## src/rtl/matrix_reader_pkg.sv

```systemverilog
// Shared definitions for the matrix reader block.
// Holds default geometry constants, the request-field width, the reader FSM state encoding
// and a helper that checks a requested dimension against the legal range 1..max_dim.
package matrix_reader_pkg;

    localparam int unsigned DefMaxDim    = 5;
    localparam int unsigned DefElemWidth = 8;
    localparam int unsigned DefDimBits   = 3;
    localparam int unsigned ReqWidth     = 4;

    typedef enum logic [2:0] {
        StIdle  = 3'd0,
        StIssue = 3'd1,
        StWait  = 3'd2,
        StPush  = 3'd3,
        StFin   = 3'd4,
        StFail  = 3'd5
    } rd_state_e;

    function automatic logic dim_ok(input logic [ReqWidth-1:0] d, input int unsigned max_dim);
        return (d != '0) && (32'(d) <= max_dim);
    endfunction

endpackage

```

## src/rtl/matrix_reader_addr_walker.sv

```systemverilog
// Row-major row/col counter for the matrix reader.
// Ports:
//   clk_i, rst_ni   clock, asynchronous active-low reset
//   clear_i         zero both counters (takes priority over inc_i)
//   inc_i           advance one element; ignored on the last element
//   m_i, n_i        matrix dimensions (already range-checked by the caller)
//   row_o, col_o    current position
//   row_last_o      col_o == n_i-1
//   last_o          row_o == m_i-1 and col_o == n_i-1
module matrix_reader_addr_walker
    import matrix_reader_pkg::*;
#(
    parameter int unsigned DimBits = DefDimBits
) (
    input  logic                clk_i,
    input  logic                rst_ni,
    input  logic                clear_i,
    input  logic                inc_i,
    input  logic [ReqWidth-1:0] m_i,
    input  logic [ReqWidth-1:0] n_i,
    output logic [DimBits-1:0]  row_o,
    output logic [DimBits-1:0]  col_o,
    output logic                row_last_o,
    output logic                last_o
);

    logic [DimBits-1:0] row_q, row_d;
    logic [DimBits-1:0] col_q, col_d;

    always_comb begin
        row_last_o = (ReqWidth'(col_q) == (n_i - ReqWidth'(1)));
        last_o     = row_last_o && (ReqWidth'(row_q) == (m_i - ReqWidth'(1)));
        row_d      = row_q;
        col_d      = col_q;
        if (clear_i) begin
            row_d = '0;
            col_d = '0;
        end else if (inc_i && !last_o) begin
            // Holding on the last element keeps the counters within m-1/n-1.
            if (row_last_o) begin
                col_d = '0;
                row_d = row_q + DimBits'(1);
            end else begin
                col_d = col_q + DimBits'(1);
            end
        end
    end

    always_ff @(posedge clk_i or negedge rst_ni) begin
        if (!rst_ni) begin
            row_q <= '0;
            col_q <= '0;
        end else begin
            row_q <= row_d;
            col_q <= col_d;
        end
    end

    assign row_o = row_q;
    assign col_o = col_q;

endmodule

```

## src/rtl/matrix_reader.sv

```systemverilog
// Read-side client of matrix storage: walks one stored m x n matrix in row-major order,
// issuing one storage read per element and streaming each element to a consumer over
// valid/ready, tagged with row-end and matrix-end markers.
// Ports:
//   clk, rst                       clock, asynchronous active-low reset
//   start, req_m, req_n, req_slot  request (sampled only when idle)
//   busy                           transfer in progress (through the done cycle)
//   rd_en, rd_m, rd_n, rd_slot_idx, rd_row_idx, rd_col_idx   storage read interface
//   rd_elem, rd_elem_valid         storage return data
//   out_elem, out_valid, out_ready, out_row_last, out_last   element stream
//   done, err                      end-of-transfer pulse, err qualifies a failure
module matrix_reader
    import matrix_reader_pkg::*;
#(
    parameter int unsigned MaxDim    = DefMaxDim,
    parameter int unsigned ElemWidth = DefElemWidth,
    parameter int unsigned DimBits   = DefDimBits
) (
    input  logic                 clk,
    input  logic                 rst,
    input  logic                 start,
    input  logic [ReqWidth-1:0]  req_m,
    input  logic [ReqWidth-1:0]  req_n,
    input  logic                 req_slot,
    output logic                 busy,
    output logic                 rd_en,
    output logic [ReqWidth-1:0]  rd_m,
    output logic [ReqWidth-1:0]  rd_n,
    output logic                 rd_slot_idx,
    output logic [DimBits-1:0]   rd_row_idx,
    output logic [DimBits-1:0]   rd_col_idx,
    input  logic [ElemWidth-1:0] rd_elem,
    input  logic                 rd_elem_valid,
    output logic [ElemWidth-1:0] out_elem,
    output logic                 out_valid,
    input  logic                 out_ready,
    output logic                 out_row_last,
    output logic                 out_last,
    output logic                 done,
    output logic                 err
);

    rd_state_e            state_q, state_d;
    logic [ReqWidth-1:0]  m_q, m_d;
    logic [ReqWidth-1:0]  n_q, n_d;
    logic                 slot_q, slot_d;
    logic [ElemWidth-1:0] elem_q, elem_d;
    logic                 row_last_q, row_last_d;
    logic                 last_q, last_d;
    logic                 busy_q, busy_d;
    logic                 rd_en_q, rd_en_d;
    logic                 valid_q, valid_d;
    logic                 done_q, done_d;
    logic                 err_q, err_d;

    logic                 walk_clr, walk_inc;
    logic                 walk_row_last, walk_last;

    matrix_reader_addr_walker #(
        .DimBits (DimBits)
    ) u_walker (
        .clk_i      (clk),
        .rst_ni     (rst),
        .clear_i    (walk_clr),
        .inc_i      (walk_inc),
        .m_i        (m_q),
        .n_i        (n_q),
        .row_o      (rd_row_idx),
        .col_o      (rd_col_idx),
        .row_last_o (walk_row_last),
        .last_o     (walk_last)
    );

    always_comb begin
        state_d    = state_q;
        m_d        = m_q;
        n_d        = n_q;
        slot_d     = slot_q;
        elem_d     = elem_q;
        row_last_d = row_last_q;
        last_d     = last_q;
        walk_clr   = 1'b0;
        walk_inc   = 1'b0;

        unique case (state_q)
            StIdle: begin
                if (start) begin
                    m_d      = req_m;
                    n_d      = req_n;
                    slot_d   = req_slot;
                    walk_clr = 1'b1;
                    if (dim_ok(req_m, MaxDim) && dim_ok(req_n, MaxDim)) begin
                        state_d = StIssue;
                    end else begin
                        state_d = StFail;
                    end
                end
            end
            StIssue: state_d = StWait;
            StWait: begin
                // No valid pulse one cycle after the strobe means the slot holds no such matrix.
                if (rd_elem_valid) begin
                    elem_d     = rd_elem;
                    row_last_d = walk_row_last;
                    last_d     = walk_last;
                    state_d    = StPush;
                end else begin
                    state_d = StFail;
                end
            end
            StPush: begin
                if (out_ready) begin
                    row_last_d = 1'b0;
                    last_d     = 1'b0;
                    if (last_q) begin
                        state_d = StFin;
                    end else begin
                        walk_inc = 1'b1;
                        state_d  = StIssue;
                    end
                end
            end
            StFin:   state_d = StIdle;
            StFail:  state_d = StIdle;
            default: state_d = StIdle;
        endcase

        // Outputs are registered as a decode of the next state.
        busy_d  = (state_d != StIdle);
        rd_en_d = (state_d == StIssue);
        valid_d = (state_d == StPush);
        done_d  = (state_d == StFin) || (state_d == StFail);
        err_d   = (state_d == StFail);
    end

    always_ff @(posedge clk or negedge rst) begin
        if (!rst) begin
            state_q    <= StIdle;
            m_q        <= '0;
            n_q        <= '0;
            slot_q     <= 1'b0;
            elem_q     <= '0;
            row_last_q <= 1'b0;
            last_q     <= 1'b0;
            busy_q     <= 1'b0;
            rd_en_q    <= 1'b0;
            valid_q    <= 1'b0;
            done_q     <= 1'b0;
            err_q      <= 1'b0;
        end else begin
            state_q    <= state_d;
            m_q        <= m_d;
            n_q        <= n_d;
            slot_q     <= slot_d;
            elem_q     <= elem_d;
            row_last_q <= row_last_d;
            last_q     <= last_d;
            busy_q     <= busy_d;
            rd_en_q    <= rd_en_d;
            valid_q    <= valid_d;
            done_q     <= done_d;
            err_q      <= err_d;
        end
    end

    assign busy         = busy_q;
    assign rd_en        = rd_en_q;
    assign rd_m         = m_q;
    assign rd_n         = n_q;
    assign rd_slot_idx  = slot_q;
    assign out_elem     = elem_q;
    assign out_valid    = valid_q;
    assign out_row_last = row_last_q;
    assign out_last     = last_q;
    assign done         = done_q;
    assign err          = err_q;

endmodule

```

## config.mk

```make
export PLATFORM = asap7
export DESIGN_NAME = matrix_reader
export DESIGN_NICKNAME = d
export VERILOG_FILES = /design/src/rtl/matrix_reader_pkg.sv /design/src/rtl/matrix_reader_addr_walker.sv /design/src/rtl/matrix_reader.sv
export SDC_FILE = /design/constraint.sdc
export NUM_CORES = 1
export LEC_CHECK = 0
export BUFFER_PORTS_ARGS = -buffer_cell BUFx2_ASAP7_75t_R
export CAP_MARGIN = 20
export CORE_ASPECT_RATIO = 1.75
export CORE_UTILIZATION = 53
export CORNER = BC
export CTS_CLUSTER_DIAMETER = 5
export CTS_CLUSTER_SIZE = 24
export DETAILED_ROUTE_END_ITERATION = 6
export GPL_ROUTABILITY_DRIVEN = 0
export GPL_TIMING_DRIVEN = 0
export MAX_ROUTING_LAYER = M5
export PLACE_DENSITY_LB_ADDON = 0.2
export RECOVER_POWER = 50
export SYNTH_ARGS = -nofsm -noshare
export SYNTH_HDL_FRONTEND = slang
export SYNTH_SLANG_ARGS = --single-unit
```

## constraint.sdc

```tcl
# times in ps, capacitances in fF
create_clock -name clk -period 230 [get_ports clk]
set_input_delay 46 -clock clk [delete_from_list [all_inputs] [get_ports clk]]
set_output_delay 46 -clock clk [all_outputs]
set_load 5 [all_outputs]
```

==> results.ini <==
[detailed_routing]
antenna_left = 0
vias = 1862
drtIter0Drc = 20
post_drt_wl_per_cell_um = 1.42
finalWirelength_um = 485
drc = 0
dr.pass1.iters = 4
viasPerCell = 5.44

[timing]
max_freq_ghz = 4.48
fin_crit_sh_pct = 97.2
hold_violations = 0
final_max_slew_viol_count = 0
setup_viol = 0
rsz0062_at_grt = no
fin_crit_ps = 223
finalWorstSetupSlack_ps = 6.55
fin_worst_skew_ps = 2.99
tns_ps = 0
slew_headroom_pct = 67.9
worst_pin_slew_ps = 103

[cells_and_area]
layout-drive-gt1-share_pct = 39.1
nets = 297
regArea_sq_um = 12.1
layout_commonest_cell = BUFx2
diodes = 0
syn2layout_area_growth_pct = 31.9
multi_input_area_sq_um = 10.8
fill_cells = 255
layout_common_cells = BUFx2 (62), INVx1 (35), DFFASRHQNx1 (32), TIEHIx1 (32), AO21x1 (18)

[clock_tree]
cts_inserted_buffers = 5
clock_sink_count = 32
path_clk_slew_ps = 22
h-tree-depth = 2
clockBufferDepth = 2
clk_latency_ps = 37
cts_tree = done
cts-root-buf = BUFx2

[pwr]
seq_power_share_pct = 32.7
switchingPower_mw = 0.525
power_leakage_nw = 15.7
swShare_pct = 44.2
clock_power_share_pct = 10.8
peakVddDrop_mv = 10.9
power_frac_comb_pct = 56.5
finalPower_mw = 1.19
internal_power_mw = 0.663
power_density_nw_per_um2 = 36100

[critical_path]
rrSetupSlack_ps = 7
start_kind = flop
worst_setup_path_end_kind = flop
crit_type = flop to flop
cp_top_family = simple AND/OR/NAND/NOR gates
worst_ep_required_time_ps = 256
cp_num_buf_inv = 0
worstPathArrival_ps = 250
crit_chain = AND2x4, OR4x1, OA211x2, OR2x2, AND4x2, NOR2x1, AND3x2
cp_slowest_cell = DFFASRHQNx1
cp_max_fo = 6
critPathMaxStageDelay_ps = 59

[floorplan]
row_count = 33
pin_count = 52
dieArea_sq_um = 79.5
die_h_um = 11.1
die_w_um = 7.18
initial_core_util_pct = 54.5
core_sq_um = 45.7

[logic_synthesis]
yosysWarnings = 1
ys_ff_latch = 32
ys_types = 30
syn_area_sq_um = 24.9
synth_seq_area_share_pct = 48.7
syn_avg_cell_area_sq_um = 0.136
syn_inst = 183

[hold_path]
hold_path.class = input port to flop

[global_route]
grt_max_degree = 33
gr-total-overflow = 0
grt_pass1_vias = 1841
grt_pass1_wl_um = 785
grt_util_all_layers_pct = 10.2

[flow_run]
cap_violations = 0

[placed_design]
place.detailed.hpwl_um = 388
io_buffers = 51
detailedPlace.worstSlack_ps = 3.52

[outcome]
status = complete, no violations

[flip-flops by register name, summed over array words and instances (netlist names)]
| signal | cells |
|---|---|
| busy | 1 |
| u_walker.col_o | 3 |
| rd_en | 1 |
| rd_n | 4 |
| out_last | 1 |
| state_q | 3 |
| rd_m | 4 |
| out_row_last | 1 |
| out_elem | 8 |
| err | 1 |
| u_walker.row_o | 3 |
| rd_slot_idx | 1 |
| out_valid | 1 |
[worst register-to-register path, delay by kind of cell, from the launching register on]
kind,cells,stage delay [ps]
AND/OR/NAND/NOR,6,125
flip-flops,1,59
AO/OA/AOI/OAI,1,29
[cells by family (layout without fill, tap and decap cells)]
kind of cell    count (synthesis)  count (layout)  synth area share, %
simple gates                   59              59                 21.9
compound gates                 44              44                 18.0
buf+inv                        42             104                 8.01
flops                          32              32                 48.7
xor+xnor                        5               5                 3.27
other cells                     1              32                0.175
[layer usage]
| layer | vias to the layer above | wire length, um | global-route usage [%] |
|---|---|---|---|
| M6 | 0 | 0 | - |
| M2 | 993 | 150 | 14.3 |
| M3 | 101 | 271 | 17.6 |
| M4 | 32 | 37 | 2.51 |
| M1 | 736 | - | - |
| M7 | - | 0 | - |
| M5 | 0 | 25 | 3.54 |
[final cells by class]
| class | count | share of cell area (%) |
|---|---|---|
| Buffer | 4 | 0.887 |
| Clock buffer | 8 | 2.08 |
| Inverter | 38 | 5.19 |
| Multi-Input combinational cell | 108 | 32.7 |
| Sequential cell | 32 | 36.9 |
| Tap cell | 66 | 5.85 |
| Tie cell | 32 | 4.26 |
| Timing Repair Buffer | 54 | 12.1 |
[stage by stage]
| stage | util, % | instances | instance area, sq um | hold WS [ps] |
|---|---|---|---|---|
| 6_report | 71.9 | 342 | 32.9 | 19.4 |
| 5_1_grt | 71.9 | 342 | 32.9 | 17.4 |
| 4_1_cts | 71.4 | 339 | 32.6 | 19.5 |
| 3_5_place_dp | 69.9 | 331 | 31.9 | 46.9 |
| 3_3_place_gp | 69.9 | 331 | 31.9 | 46.2 |
| 2_1_floorplan | - | 214 | 26.3 | 29.1 |
[synth_stat cells]
cell type	count	share of area (%)
INVx1	35	6.1
XNOR2x1	1	0.70
OA21x2	8	3.3
AO21x1	18	6.3
BUFx2	4	1.2
XOR2x2	1	0.64
NAND2x1	7	2.5
INVx2	3	0.70
OR3x2	2	0.82
XNOR2x2	3	1.9
AO21x2	4	1.6
DFFASRHQNx1	32	49
OA211x2	2	0.94
OR5x1	1	0.47
AND4x1	1	0.41
AND2x4	1	0.58
OAI21x1	6	2.8
OR4x1	1	0.41
AO221x1	1	0.58
AND2x2	10	3.5
TIEHIx1	1	0.18
NAND3x1	1	0.64
AND4x2	2	0.94
OA33x2	1	0.58
AND3x1	5	1.8
AOI21x1	4	1.9
OR2x2	4	1.4
AND3x2	1	0.41
NOR2x1	13	4.6
OR3x1	10	3.5
[power groups by stage]
stage	clock network, mW	logic, mW	registers [mW]
3_3_place_gp	0	0.648	0.397
2_1_floorplan	0	0.519	0.388
6_report	0.128	0.672	0.388
3_5_place_dp	0	0.654	0.399
4_1_cts	0.129	0.656	0.393
5_1_grt	0.135	0.699	0.395
[timing repair]
action | CTS | global route
resized for setup | 0 | 0
hold buffers | 0 | 0
setup buffers | 0 | 3
endpoints found under the hold margin | 0 | 0
endpoints found under the setup margin | 0 | 3
[final timing paths]
path,start,end,cells after the start
max,rd_m[1],u_walker.col_o[1],7
min,req_slot,rd_slot_idx,2
max reg2reg,rd_m[1],u_walker.col_o[1],7
min reg2reg,out_row_last,out_row_last,2
max in group asynchronous,rst,u_walker.col_o[2],1
min in group asynchronous,rst,state_q[0],1
Power figures use the tool's default switching activity.
